## src/rtl/sdr_fifo_pkg.sv

```systemverilog
// Shared FIFO helpers: clog2, occupancy-count width and flag reset values.
// Latency: n/a (package only).
// Backpressure: n/a (package only).
package sdr_fifo_pkg;

    // Ceiling log2 for elaboration-time sizing; returns 0 for v <= 1
    function automatic int clog2(input int v);
        int r;
        r = 0;
        for (int i = 0; i < 31; i++) begin
            if ((1 << i) < v) begin
                r = i + 1;
            end
        end
        return r;
    endfunction

    // Occupancy counter needs one extra bit so that it can hold DEPTH itself
    function automatic int cnt_width(input int depth);
        return clog2(depth) + 1;
    endfunction

    // Flag values after reset or flush (an empty FIFO)
    localparam logic FLAG_EMPTY_RST  = 1'b1;
    localparam logic FLAG_FULL_RST   = 1'b0;
    localparam logic FLAG_AEMPTY_RST = 1'b1;
    localparam logic FLAG_AFULL_RST  = 1'b0;
    localparam logic FLAG_ERR_RST    = 1'b0;

endpackage

```

## src/rtl/fifo_mem_2p.sv

```systemverilog
// Simple dual-port storage: one synchronous write port, one asynchronous read port.
// Latency: write visible on the read port the cycle after the write edge; read is combinational.
// Backpressure: none; the caller gates the write enable.
module fifo_mem_2p
    import sdr_fifo_pkg::*;
#(
    parameter int WIDTH = 32,
    parameter int DEPTH = 16,
    localparam int ADDR_W = clog2(DEPTH)
) (
    input  logic              clk,
    input  logic              i_we,
    input  logic [ADDR_W-1:0] i_waddr,
    input  logic [WIDTH-1:0]  i_wdat,
    input  logic [ADDR_W-1:0] i_raddr,
    output logic [WIDTH-1:0]  o_rdat
);

    logic [WIDTH-1:0] r_mem [DEPTH];

    // Storage is intentionally not reset; the pointers define what is valid
    always_ff @(posedge clk) begin
        if (i_we) begin
            r_mem[i_waddr] <= i_wdat;
        end
    end

    assign o_rdat = r_mem[i_raddr];

endmodule

```

## src/rtl/sync_fifo_prog.sv

```systemverilog
// Single-clock FIFO with occupancy count, programmable almost flags, sticky errors, flush, optional FWFT.
// Latency: FWFT=0 read data 1 clock after accepted rd_en; FWFT=1 head word visible 1 clock after write.
// Backpressure: writes while full are dropped (overflow), reads while empty ignored (underflow).
module sync_fifo_prog
    import sdr_fifo_pkg::*;
#(
    parameter int WIDTH         = 32,
    parameter int DEPTH         = 16,
    parameter int FWFT          = 0,
    parameter int AFULL_THRESH  = DEPTH - 2,
    parameter int AEMPTY_THRESH = 2,
    localparam int ADDR_W = clog2(DEPTH),
    localparam int CNT_W  = cnt_width(DEPTH)
) (
    input  logic             clk,
    input  logic             rst_n,
    input  logic             flush,
    input  logic [WIDTH-1:0] din,
    input  logic             wr_en,
    input  logic             rd_en,
    output logic [WIDTH-1:0] dout,
    output logic             full,
    output logic             empty,
    output logic             almost_full,
    output logic             almost_empty,
    output logic [CNT_W-1:0] count,
    output logic             overflow,
    output logic             underflow
);

    logic [ADDR_W-1:0] r_wr_ptr;
    logic [ADDR_W-1:0] r_rd_ptr;
    logic [CNT_W-1:0]  r_count;
    logic              r_full;
    logic              r_empty;
    logic              r_afull;
    logic              r_aempty;
    logic              r_ovf;
    logic              r_unf;
    logic [WIDTH-1:0]  r_dout;

    logic              w_wr_acc;
    logic              w_rd_acc;
    logic [CNT_W-1:0]  w_cnt_nxt;
    logic [WIDTH-1:0]  w_rd_dat;

    // Flush suppresses both ports so neither the pointers nor the sticky flags move
    assign w_wr_acc = wr_en && !r_full  && !flush;
    assign w_rd_acc = rd_en && !r_empty && !flush;

    fifo_mem_2p #(
        .WIDTH (WIDTH),
        .DEPTH (DEPTH)
    ) u_mem (
        .clk     (clk),
        .i_we    (w_wr_acc),
        .i_waddr (r_wr_ptr),
        .i_wdat  (din),
        .i_raddr (r_rd_ptr),
        .o_rdat  (w_rd_dat)
    );

    // Next occupancy; simultaneous accepted read and write cancel out
    always_comb begin
        w_cnt_nxt = r_count;
        case ({w_wr_acc, w_rd_acc})
            2'b10:   w_cnt_nxt = r_count + CNT_W'(1);
            2'b01:   w_cnt_nxt = r_count - CNT_W'(1);
            default: w_cnt_nxt = r_count;
        endcase
    end

    // Pointers, count and count-derived flags, all registered from the next count
    always_ff @(posedge clk or negedge rst_n) begin
        if (!rst_n) begin
            r_wr_ptr <= '0;
            r_rd_ptr <= '0;
            r_count  <= '0;
            r_full   <= FLAG_FULL_RST;
            r_empty  <= FLAG_EMPTY_RST;
            r_afull  <= FLAG_AFULL_RST;
            r_aempty <= FLAG_AEMPTY_RST;
        end else if (flush) begin
            r_wr_ptr <= '0;
            r_rd_ptr <= '0;
            r_count  <= '0;
            r_full   <= FLAG_FULL_RST;
            r_empty  <= FLAG_EMPTY_RST;
            r_afull  <= FLAG_AFULL_RST;
            r_aempty <= FLAG_AEMPTY_RST;
        end else begin
            if (w_wr_acc) begin
                r_wr_ptr <= r_wr_ptr + ADDR_W'(1);
            end
            if (w_rd_acc) begin
                r_rd_ptr <= r_rd_ptr + ADDR_W'(1);
            end
            r_count  <= w_cnt_nxt;
            r_full   <= (w_cnt_nxt == CNT_W'(DEPTH));
            r_empty  <= (w_cnt_nxt == '0);
            r_afull  <= (w_cnt_nxt >= CNT_W'(AFULL_THRESH));
            r_aempty <= (w_cnt_nxt <= CNT_W'(AEMPTY_THRESH));
        end
    end

    // Sticky error flags; rejected requests during flush do not count as errors
    always_ff @(posedge clk or negedge rst_n) begin
        if (!rst_n) begin
            r_ovf <= FLAG_ERR_RST;
            r_unf <= FLAG_ERR_RST;
        end else if (flush) begin
            r_ovf <= FLAG_ERR_RST;
            r_unf <= FLAG_ERR_RST;
        end else begin
            if (wr_en && r_full) begin
                r_ovf <= 1'b1;
            end
            if (rd_en && r_empty) begin
                r_unf <= 1'b1;
            end
        end
    end

    // Registered read data for the standard (non-FWFT) mode; holds across flush
    always_ff @(posedge clk or negedge rst_n) begin
        if (!rst_n) begin
            r_dout <= '0;
        end else if (w_rd_acc) begin
            r_dout <= w_rd_dat;
        end
    end

    // FWFT exposes the head word directly and forces zero while empty
    assign dout         = (FWFT != 0) ? (r_empty ? '0 : w_rd_dat) : r_dout;
    assign full         = r_full;
    assign empty        = r_empty;
    assign almost_full  = r_afull;
    assign almost_empty = r_aempty;
    assign count        = r_count;
    assign overflow     = r_ovf;
    assign underflow    = r_unf;

endmodule

```

## config.mk

```make
export PLATFORM = asap7
export DESIGN_NAME = sync_fifo_prog
export DESIGN_NICKNAME = d
export VERILOG_FILES = /design/src/rtl/sdr_fifo_pkg.sv /design/src/rtl/fifo_mem_2p.sv /design/src/rtl/sync_fifo_prog.sv
export SDC_FILE = /design/constraint.sdc
export NUM_CORES = 1
export LEC_CHECK = 0
export BUFFER_PORTS_ARGS = -buffer_cell BUFx4_ASAP7_75t_R
export CAP_MARGIN = 20
export CORE_ASPECT_RATIO = 1.2
export CORE_MARGIN = 1.2
export CORE_UTILIZATION = 40
export CORNER = BC
export CTS_CLUSTER_SIZE = 25
export DETAILED_ROUTE_END_ITERATION = 8
export GPL_ROUTABILITY_DRIVEN = 0
export PLACE_DENSITY = 0.67
export SYNTH_ARGS = -nofsm -noshare
export SYNTH_HDL_FRONTEND = slang
export SYNTH_SLANG_ARGS = --single-unit
```

## constraint.sdc

```tcl
# times in ps, capacitances in fF
create_clock -name clk -period 670 [get_ports clk]
set_clock_uncertainty 10 [all_clocks]
set_input_delay 167.5 -clock clk [delete_from_list [all_inputs] [get_ports clk]]
set_output_delay 167.5 -clock clk [all_outputs]
set_load 0.5 [all_outputs]
```

# == After elaboration in Yosys (flattened, before gate mapping) ==
# Memories as Yosys holds them, arrays and structs flattened. A register that Yosys moved wholly into a read port is not among the register bits.
# Index checks and enable logic that the tools add are counted.
# totals
register_bits,19
ram_bits,512
input_bits,37
output_inout_bits,43
elab_cells,50
mem_count,1
# mem_list
memory,words,width,read_ports,rd_ports_with_merged_regs,wr,line,rtl
u_mem.r_mem,16,32,1,1,1,fifo_mem_2p.sv:19,logic [WIDTH-1:0] r_mem [DEPTH];
# op_classes
addsub,4
order_cmp,2
n_eq_ne,3
mux,16
n_reduce_logical,15
# op_table
cell,n
two-way mux 4 bit,4
two-way mux 1 bit,10
case mux 5 bit (2 select lines),1
adder 4 x 1 -> 4 bit (second input constant),2
nonzero test 2 bit,4
logical AND 1 bit,6
adder 5 x 1 -> 5 bit (second input constant),1
== test 5 bit (second input constant),1
greater-or-equal comparator 5 x 4 -> 1 bit (second input constant),1
less-or-equal comparator 5 x 2 -> 1 bit (second input constant),1
zero test 5 bit,1
two-way mux 5 bit,1
subtractor 5 x 1 -> 5 bit (second input constant),1
zero test 1 bit,4
== test 2 x 1 -> 1 bit (second input constant),1
== test 2 bit (second input constant),1

# == Longest topological paths before layout ==
# Gate-level depths: netlist of run 1.
# depth
word_depth,7
ltp_mapped,10
depth_no_buf,8

# == Cells and area by module ==
# From an unflattened synthesis of run 1, not the netlist that was laid out.
# unflattened
hier_cells,2935
hier_area_um2,378.774
# by_module_without_submodules
mod,instances,cells_per_inst,area_per_inst_um2
fifo_mem_2p,1,2673,340.822
sync_fifo_prog,1,262,37.952

# == Worst setup path after synthesis of run 1 ==
# No wires, ideal clock.
# synth_timing
path_type,input to register
start,input port flush
end,register r_aempty (netlist: almost_empty)
setup_ps,14.8
arrival_time_ps,388.2
required_time_ps,645.2
setup_slack_ps,257.0
stages,10
path_buffers,2
path_cell_list,INVx1 BUFx2 BUFx2 AND3x1 FAx1 AND2x2 OR4x1 AO221x1 OAI21x1 AO31x2
# synth_between
elab_chain_len,6
# synth_lines
item,line,rtl
start: declaration,sync_fifo_prog.sv:17,"input logic flush,"
zero test 1 bit,"sync_fifo_prog.sv:48, sync_fifo_prog.sv:49",
logical AND 1 bit (on tied branches),"sync_fifo_prog.sv:49, sync_fifo_prog.sv:48",
== test 2 x 1 -> 1 bit or == test 2 bit (tied branches),sync_fifo_prog.sv:66,"case ({w_wr_acc, w_rd_acc})"
case mux 5 bit (2 select lines),sync_fifo_prog.sv:66,
less-or-equal comparator 5 x 2 -> 1 bit,sync_fifo_prog.sv:102,r_aempty <= (w_cnt_nxt <= CNT_W'(AEMPTY_THRESH));
two-way mux 1 bit (*),sync_fifo_prog.sv:83,end else if (flush) begin
end signal: assignment,sync_fifo_prog.sv:102,
end: declaration,sync_fifo_prog.sv:37,logic r_aempty;
# Every way passes the cells marked *; elsewhere a longest branch is shown, timed or not.
# A chain may end at the register's enable or synchronous reset.

# == Worst setup path in the final report of run 1 ==
# layout_timing
start,input port flush
end,memory u_mem.r_mem[8][10]
# layout_between
elab_chain_len,4
# layout_lines
item,line,rtl
zero test 1 bit,sync_fifo_prog.sv:48,assign w_wr_acc = wr_en && !r_full && !flush;
logical AND 1 bit,sync_fifo_prog.sv:48,
two-way mux 1 bit,fifo_mem_2p.sv:23,if (i_we) begin
two-way mux 1 bit (not written as such),fifo_mem_2p.sv:24,r_mem[i_waddr] <= i_wdat;
end: declaration,fifo_mem_2p.sv:19,
# No other way between the ends.

==> results of run 1 <==
[report_power, final]
part	internal, mW	total, mW	switching (mW)	leakage, nW
combinational	0.449	0.778	0.329	156
clock	0.516	0.964	0.448	12.4
sequential	1.59	1.71	0.128	72.9
total	2.55	3.46	0.904	241
[sequential cells by signal, summed over array words and instances (netlist names)]
signal,count
u_mem.r_mem,512
dout,32
count,5
r_rd_ptr,4
r_wr_ptr,4
almost_empty,1
almost_full,1
empty,1
full,1
overflow,1
underflow,1
[path summary, 6_finish.rpt]
check                                                end                           from  slack, ps
setup / recovery            u_mem.r_mem[8][10]$_DFFE_PP_                          flush        252
max in group asynchronous                empty$_DFF_PN1_                          rst_n        494
setup reg to reg                    dout[16]$_DFFE_PN0P_        r_rd_ptr[1]$_DFFE_PN0P_        283
hold reg to reg            u_mem.r_mem[10][31]$_DFFE_PP_  u_mem.r_mem[10][31]$_DFFE_PP_         25
hold / removal             u_mem.r_mem[10][31]$_DFFE_PP_  u_mem.r_mem[10][31]$_DFFE_PP_         25
min in group asynchronous           dout[22]$_DFFE_PN0P_                          rst_n         94
[final cells by class]
cell class | instances | area, sq um
fillers | 4205 | 537.8
multi-input cells | 1833 | 177.2
flip-flops and latches | 563 | 168.6
clock buffers | 48 | 12.25
repair buffers | 113 | 12.15
well taps | 308 | 8.981
inverters | 121 | 5.351
tie cells | 51 | 2.231
clock inverters | 5 | 0.6998
[cell families (layout without fill, tap and decap cells)]
family | after synthesis | in the layout
xor+xnor | 8 | 8
buf+inv | 364 | 287
simple gates | 973 | 973
fa+ha+maj | 1 | 1
other cells | 1 | 51
compound gates | 851 | 851
flops | 563 | 563
[placed cells by master (no fill, tap or decap), types with 7 or more instances in the layout]
cell         count
AOI21x1         16
OA21x2          36
BUFx16f         29
NOR2x1         478
NAND3x1         19
AO31x2          26
DFFHQNx1       512
BUFx3           24
BUFx6f           7
NAND2x1        199
AOI211x1        11
AND2x2          79
AND3x1          50
DFFASRHQNx1     51
TIEHIx1         51
OA211x2        108
AO21x1         579
AO33x2          23
BUFx4           79
AO221x1         31
OR4x1           33
XNOR2x2          8
AO32x1          10
OR2x2           48
NOR2x2          11
INVx1          119
OR3x1           44
[critical path: stages]
cell    delay [ps]
BUFx4           26
INVx1           71
AND4x1          42
AND3x2          67
BUFx6f          32
NOR2x1          15
AO21x1          18
[metal layers]
layer,GRT usage,wire length (microns),up-vias
M7,0,0,-
M6,0,0,0
M5,0.01206,140,0
M4,0.01039,570,106
M3,0.1872,4104,1164
M2,0.1948,3097,13550
M1,-,-,9139
[stage by stage]
step / hold WS (ps) / power [mW] / util
final: 25.03 / 3.455 / 0.4188
after detailed placement: 24.87 / 2.534 / 0.4038
after CTS: 25.07 / 3.465 / 0.4178
after global routing: 26.28 / 3.540 / 0.4188
after floorplan: 23.41 / 2.398 / -
after global placement: 24.25 / 2.524 / 0.4038
==> flow_metrics.tcl, run 1 <==
set metrics [dict create \
    status "complete, no violations" \
    cts_buffers 29 \
    worstHoldPathType "flop to flop" \
    synth_xor_xnor_area_share 0.003426 \
    fp.dieH_microns 35.92 \
    p_leak_nw 241.0 \
    p_per_area_nw_per_um2 8916 \
    end_kind "flop" \
    vias_per_cell 7.876 \
    worst_ep_required_time_ps 731 \
    grtUsageTotal 0.08416 \
    reg2reg_depth 7 \
    ioPinCount 80 \
    wl_per_cell_microns 2.601 \
    synthDistinctLibCells 43 \
    drv_cap 0 \
    start_kind "input pin" \
    dr.pass1.iters 4 \
    fin_crit_sh 0.6239 \
    ys_ff_latch 563 \
    num_rows 123 \
    htreeDepth 1 \
    drive_gt1_frac 0.1887 \
    synth.largest_area_cell "DFFHQNx1" \
    first_global_vias 21710 \
    fmax_mhz 2392 \
    slew_headroom 0.2249 \
    fin_area_sq_um 387.5 \
    hold_depth 1 \
    clockRootBuffer "BUFx8" \
    fp.dieArea_sq_um 1090 \
    antenna_cells 0 \
    clock_latency_ps 77 \
    portBuffers 79 \
    ctsResizeCount 0 \
    drt_wl_total_microns 7913 \
    worstSetupPathType "input pin to flop" \
    synthSimpleGateAreaFrac 0.2352 \
    cts_setup_buffers 0 \
    setup_violations 0 \
    drc 0 \
    finalCriticalPeriod_ps 418.0 \
    cts.reportedPaths.clkPinSlew_ps 15 \
    die_w_microns 30.33 \
    grt_pass1_wl_microns 11970 \
    dp_hpwl_microns 4630 \
    yosys.area.top_type_share 0.3986 \
    ys_top_cells_by_area "DFFHQNx1 40%, AO21x1 14%, NOR2x1 11%, DFFASRHQNx1 5.2%, NAND2x1 4.6%" \
    dpl_cell_area_sq_um 373.6 \
    hold_viol_final 0 \
    critical_path.max_fanout 34 \
    synth_compound_area_frac 0.2339 \
    netlist_top_cells_count "579 x AO21x1, 512 x DFFHQNx1, 478 x NOR2x1" \
    ant_nets 0 \
    cp.arrival_ps 479 \
    gr-total-overflow 0 \
    syn-cell-area_sq_um 374.5 \
    nNetsFinal 2750 \
    ir_drop_v 0.003290 \
    coreArea_sq_um 925.4 \
    synth_cells 2761 \
    initial_core_util 0.4048 \
    rsz0062_at_grt "no" \
    holdBufCountCts 0 \
    vias 23960 \
    grt_max_degree 109 \
    clockBufferDepth 3 \
    tritoncts "built" \
    setup_ws_ps 252.0 \
    fin_setup_tns_ps 0 \
    first_iter_violations 684 \
    ys_warn_count 1 \
    synthAdderAreaFrac 0.0005450 \
    synth_area_per_cell_sq_um 0.1357 \
    synthFlopType "DFFHQNx1" \
    placedCellCount 2986 \
    worst_pin_slew_ps 248.0 \
    async_reset_ff_frac 0.09059 \
    drv_slew 0 \
    dp_slack_ps 186.1 \
    synth.most_common_cell "AO21x1" \
    cts.sinks 563 \
    synth_comb_area_leader "simple AND/OR/NAND/NOR gates" \
    synth_seq_area_share 0.4502 \
    finalNonFillerCells 3042 \
    area_growth_pct 3.468 \
]
Power figures use the tool's default switching activity.
==> run 2: changes to the inputs <==
- PLACE_DENSITY: 0.67 -> 0.69
- clock period: 670 -> 369 ps (I/O delays scaled with it)
==> flow_metrics.tcl, run 2 (synthesized netlist as in run 1, its figures left out) <==
set metrics [dict create \
    status "complete, no violations" \
    fillers 4337 \
    largest_reg_flops 512 \
    dp_hpwl_microns 4664 \
    hold_viol_final 0 \
    portBuffers 79 \
    wl_per_cell_microns 2.499 \
    dr.pass1.iters 3 \
    drv_cap 0 \
    grtUsageTotal 0.08180 \
    drv_slew 0 \
    p_seq_frac 0.489 \
    cts_setup_buffers 0 \
    antenna_cells 0 \
    cts.sinks 563 \
    drive_gt1_frac 0.2016 \
    clock_latency_ps 81 \
    num_rows 123 \
    ir_drop_v 0.006799 \
    p_int_mw 4.682 \
    dpl_cell_area_sq_um 379.2 \
    holdBufCountCts 0 \
    rsz0062_at_grt "no" \
    worst_pin_slew_ps 203.9 \
    end_kind "flop" \
    initial_core_util 0.4048 \
    grt_pass1_wl_microns 11600 \
    nNetsFinal 2793 \
    drc 0 \
    first_global_vias 20880 \
    htreeDepth 1 \
    fin_area_sq_um 392.7 \
    top_layer_used "M5" \
    cp.arrival_ps 362 \
    switching_power_mw 1.662 \
    setup_violations 0 \
    m4_length_microns 541 \
    worst_ep_required_time_ps 420 \
    worstSetupPathType "flop to flop" \
    drt_wl_total_microns 7713 \
    tritoncts "built" \
    seqCellArea_sq_um 168.6 \
    ant_nets 0 \
    reg2reg_depth 6 \
    coreArea_sq_um 925.4 \
    hold_ws_ps 19.41 \
    first_iter_violations 613 \
    cts.reportedPaths.clkPinSlew_ps 15 \
    clkPwrFrac 0.288 \
    r2r_slack_ps 58 \
    slew_headroom 0.3627 \
    start_kind "flop" \
    critical_path.max_fanout 88 \
    area_growth_pct 4.854 \
    fp.dieH_microns 35.92 \
    top_register "u_mem.r_mem" \
    grt_max_degree 89 \
    fin_crit_sh 0.8419 \
    vias 23540 \
    finalNonFillerCells 3086 \
    finalCriticalPeriod_ps 310.7 \
    vias_per_cell 7.627 \
    total_power_mw 6.345 \
    p_sw_frac 0.2620 \
    gr-total-overflow 0 \
    placedCellCount 3032 \
    p_per_area_nw_per_um2 16160 \
    p_leak_nw 247.9 \
    fmax_mhz 3219 \
    fin_setup_tns_ps 0 \
    final_common_cell "AO21x1" \
    reg2reg_from "r_rd_ptr[0]$_DFFE_PN0P_" \
    wl_m3_microns 3840 \
    cts_buffers 29 \
    ctsResizeCount 0 \
    reg2reg_to "dout[17]$_DFFE_PN0P_" \
    fp.dieArea_sq_um 1090 \
    clockBufferDepth 3 \
    comb_power_share 0.222 \
    multi_input_area_sq_um 177.2 \
    worstHoldPathType "input pin to async pin" \
    final_cell_mix "579 x AO21x1, 512 x DFFHQNx1, 478 x NOR2x1" \
    die_w_microns 30.33 \
    wirelength_m2_microns 3220 \
    clockRootBuffer "BUFx8" \
    ioPinCount 80 \
]
run 2: how the worst max path moves through the flow:
stage | startpoint | to | slack [ps] | cells past startpoint
final | r_rd_ptr[0]$_DFFE_PN0P_ | dout[17]$_DFFE_PN0P_ | 58 | 6
after global placement | flush | almost_empty$_DFF_PN1_ | 42 | 9
after global routing | r_rd_ptr[0]$_DFFE_PN0P_ | dout[17]$_DFFE_PN0P_ | 56 | 6
after CTS | count[0]$_DFF_PN0_ | count[0] | 75 | 2
after floorplan | flush | almost_empty$_DFF_PN1_ | 31 | 10
after detailed placement | flush | almost_empty$_DFF_PN1_ | 42 | 9
run 2: worst max-delay path: stages (launching register included):
cell         delay [ps]
DFFASRHQNx1          72
BUFx6f               37
OR2x2                40
OA211x2              26
OR3x1                22
NAND3x1              15
AO31x2               18
run 2: area by class of cell:
class,instances,share of cell area
Sequential cell,563,0.4294
Timing Repair Buffer,156,0.04258
Tap cell,308,0.02287
Clock inverter,8,0.002525
Inverter,121,0.01362
Clock buffer,46,0.03200
Tie cell,51,0.005680
Multi-Input combinational cell,1833,0.4513
run 2: power by group through the flow:
stage | registers (mW) | clock network (mW) | logic [mW]
finish | 3.11 | 1.83 | 1.41
global route | 3.12 | 1.90 | 1.48
CTS | 3.11 | 1.84 | 1.42
detailed placement | 3.19 | 0 | 1.41
global placement | 3.19 | 0 | 1.41
floorplan | 3.17 | 0 | 1.19
run 2: layer usage:
metal / vias up / global-route usage
M7: - / 0
M6: 0 / 0
M5: 0 / 0.01032
M4: 98 / 0.01077
M3: 964 / 0.1739
M2: 13250 / 0.1997
M1: 9225 / -
run 2: per-stage QoR:
stage,worst slack (ps),utilization
after detailed placement,41.86,0.4098
after CTS,75.37,0.4244
final,58.35,0.4244
after global placement,42.42,0.4098
after global routing,55.77,0.4244
after floorplan,31.28,-
==> run 3: changes to the inputs <==
- ABC_AREA: default -> 1
- clock period: 369 -> 257 ps (I/O delays scaled with it)
==> flow_metrics.tcl, run 3 <==
set metrics [dict create \
    status "complete, no violations" \
    synth.largest_area_cell "DFFHQNx1" \
    fillers 4338 \
    grt_pass1_wl_microns 12680 \
    synth_compound_area_frac 0.3250 \
    m4_length_microns 794 \
    fin_crit_sh 0.9634 \
    dr.pass1.iters 4 \
    die_w_microns 30.28 \
    synth_seq_area_share 0.4521 \
    wirelength_m2_microns 3198 \
    cp_common_cell "AO21x1" \
    largest_reg_flops 512 \
    num_rows 123 \
    synthSimpleGateAreaFrac 0.1552 \
    worst_ep_required_time_ps 304 \
    hold_ws_ps 4.719 \
    drc 0 \
    async_reset_ff_frac 0.09059 \
    ys_ff_latch 563 \
    p_int_mw 5.871 \
    cpPeakStageDelay_ps 59 \
    p_sw_frac 0.2589 \
    antenna_cells 0 \
    end_kind "flop" \
    netlist_top_cells_count "583 x AO21x1, 528 x NAND2x1, 512 x DFFHQNx1, 512 x OA21x2, 170 x BUFx2" \
    worstSetupPathType "flop to flop" \
    first_iter_violations 490 \
    clockBufferDepth 3 \
    drt_wl_total_microns 8267 \
    portBuffers 79 \
    synthAdderAreaFrac 0.0005473 \
    switching_power_mw 2.051 \
    fp.dieH_microns 35.85 \
    htreeDepth 1 \
    finalNonFillerCells 3168 \
    drv_slew 0 \
    reg2reg_from "r_rd_ptr[0]$_DFFE_PN0P_" \
    r2r_slack_ps 9 \
    wl_m3_microns 4140 \
    holdCritStartpoint "din[18]" \
    synth_area_per_cell_sq_um 0.1347 \
    final_common_cell "AO21x1" \
    ir_drop_v 0.009125 \
    final_cell_mix "583 x AO21x1, 524 x NAND2x1, 512 x OA21x2, 512 x DFFHQNx1" \
    first_global_vias 22670 \
    reg2reg_depth 8 \
    clock_latency_ps 77 \
    top_register "u_mem.r_mem" \
    coreArea_sq_um 923.6 \
    wl_per_cell_microns 2.610 \
    cp_num_buf_inv 2 \
    synth_xor_xnor_area_share 0.002189 \
    reg2reg_to "dout[6]$_DFFE_PN0P_" \
    p_leak_nw 287.1 \
    critical_path.max_fanout 27 \
    vias 24860 \
    dpl_cell_area_sq_um 389.6 \
    slew_headroom 0.5356 \
    ioPinCount 80 \
    synthDistinctLibCells 28 \
    finalCriticalPeriod_ps 247.6 \
    critical_path.startpoint "r_rd_ptr[0]$_DFFE_PN0P_" \
    p_seq_frac 0.514 \
    synthFlopType "DFFHQNx1" \
    drv_cap 0 \
    fp.dieArea_sq_um 1085 \
    synth_comb_area_leader "compound AO/OA/AOI/OAI gates" \
    gr-total-overflow 0 \
    drive_gt1_frac 0.3038 \
    cts.reportedPaths.clkPinSlew_ps 20 \
    clkPwrFrac 0.290 \
    seqCellArea_sq_um 168.6 \
    clockRootBuffer "BUFx8" \
    cts.sinks 563 \
    start_kind "flop" \
    rsz0062_at_grt "no" \
    comb_power_share 0.196 \
    vias_per_cell 7.848 \
    synth_cells 2770 \
    setup_violations 0 \
    ys_warn_count 1 \
    final_util 0.4342 \
    worst_pin_slew_ps 148.6 \
    ant_nets 0 \
    cts_buffers 27 \
    endpoint "dout[6]$_DFFE_PN0P_" \
    hold_viol_final 0 \
    area_growth_pct 7.509 \
    p_per_area_nw_per_um2 19760 \
    cp.arrival_ps 295 \
    total_power_mw 7.922 \
    syn-cell-area_sq_um 373.0 \
    grt_max_degree 66 \
    fmax_mhz 4039 \
    cts_setup_buffers 0 \
    yosys.area.top_type_share 0.4003 \
    grtUsageTotal 0.08988 \
    fin_setup_tns_ps 0 \
    worstHoldPathType "input pin to flop" \
    synth.most_common_cell "AO21x1" \
    multi_input_area_sq_um 180.4 \
    cp_slowest_cell "DFFASRHQNx1" \
    fin_area_sq_um 401.0 \
    setup_ws_ps 9.407 \
    nNetsFinal 2879 \
    initial_core_util 0.4039 \
    crit_family "compound AO/OA/AOI/OAI gates" \
    crit_path_cell_trace "BUFx6f, BUFx3, AO21x1, AO21x1, OAI21x1, AO21x1, OAI21x1, OAI22x1" \
    dp_hpwl_microns 5444 \
    path_depth 8 \
    placedCellCount 3116 \
    dp_slack_ps -6.826 \
    ys_top_cells_by_area "DFFHQNx1 40%, OA21x2 14%, AO21x1 14%, NAND2x1 12%, DFFASRHQNx1 5.2%" \
    tritoncts "built" \
]
run 3: cell count changes in the layout (fill, tap and decap cells not counted), moves of 31 or more:
cell     change
OR3x1       -42
BUFx6f      +42
NOR2x1     -467
OAI22x1     +31
OR4x1       -32
INVx1       -59
AO221x1     -31
AND2x2      -38
OA211x2    -108
NAND2x1    +325
BUFx3       +36
OR2x2       -48
OA21x2     +476
OAI21x1     +68
run 3: repair_timing:
| action | CTS | global route |
|---|---|---|
| endpoints found under the setup margin | 1 | 0 |
| endpoints found under the hold margin | 19 | 0 |
| gates resized for setup | 1 | 0 |
| hold buffers | 4 | 0 |
run 3: worst min-delay path by stage:
stage,end,slack [ps],cells after the start
after floorplan,dout[0]$_DFFE_PN0P_,28,1
after global placement,dout[17]$_DFFE_PN0P_,30,1
after detailed placement,dout[6]$_DFFE_PN0P_,30,1
after CTS,u_mem.r_mem[4][23]$_DFFE_PP_,1,2
after global routing,u_mem.r_mem[6][18]$_DFFE_PP_,2,2
final,u_mem.r_mem[6][18]$_DFFE_PP_,5,2
run 3: layer usage:
| layer | global-route usage | vias up | part of all wire |
|---|---|---|---|
| M4 | 0.01857 | 100 | 0.096 |
| M5 | 0.01178 | 0 | 0.016 |
| M1 | - | 9433 | - |
| M7 | 0 | - | 0 |
| M3 | 0.1910 | 1285 | 0.50 |
| M2 | 0.2128 | 14040 | 0.39 |
| M6 | 0 | 0 | 0 |
run 3: logic make-up after synthesis:
logic type,after synthesis
XOR/XNOR,5
AO/OA/AOI/OAI,1241
flip-flops,563
buffers and inverters,312
adder cells (fa/ha/maj),1
other,1
AND/OR/NAND/NOR,647
run 3: area by class of cell:
| cell class | instances | area share |
|---|---|---|
| multi-input cells | 1894 | 0.4498 |
| flip-flops and latches | 563 | 0.4205 |
| repair buffers | 239 | 0.06665 |
| clock buffers | 47 | 0.02745 |
| well taps | 308 | 0.02240 |
| inverters | 65 | 0.007454 |
| tie cells | 51 | 0.005563 |
| clock inverters | 1 | 0.0001454 |
run 3: power by group through the flow:
stage          logic, mW  clock network [mW]  registers [mW]
2_1_floorplan       1.19                   0            4.14
3_3_place_gp        1.54                   0            4.19
3_5_place_dp        1.55                   0            4.19
4_1_cts             1.56                2.31            4.08
5_1_grt             1.62                2.40            4.09
6_report            1.55                2.30            4.08
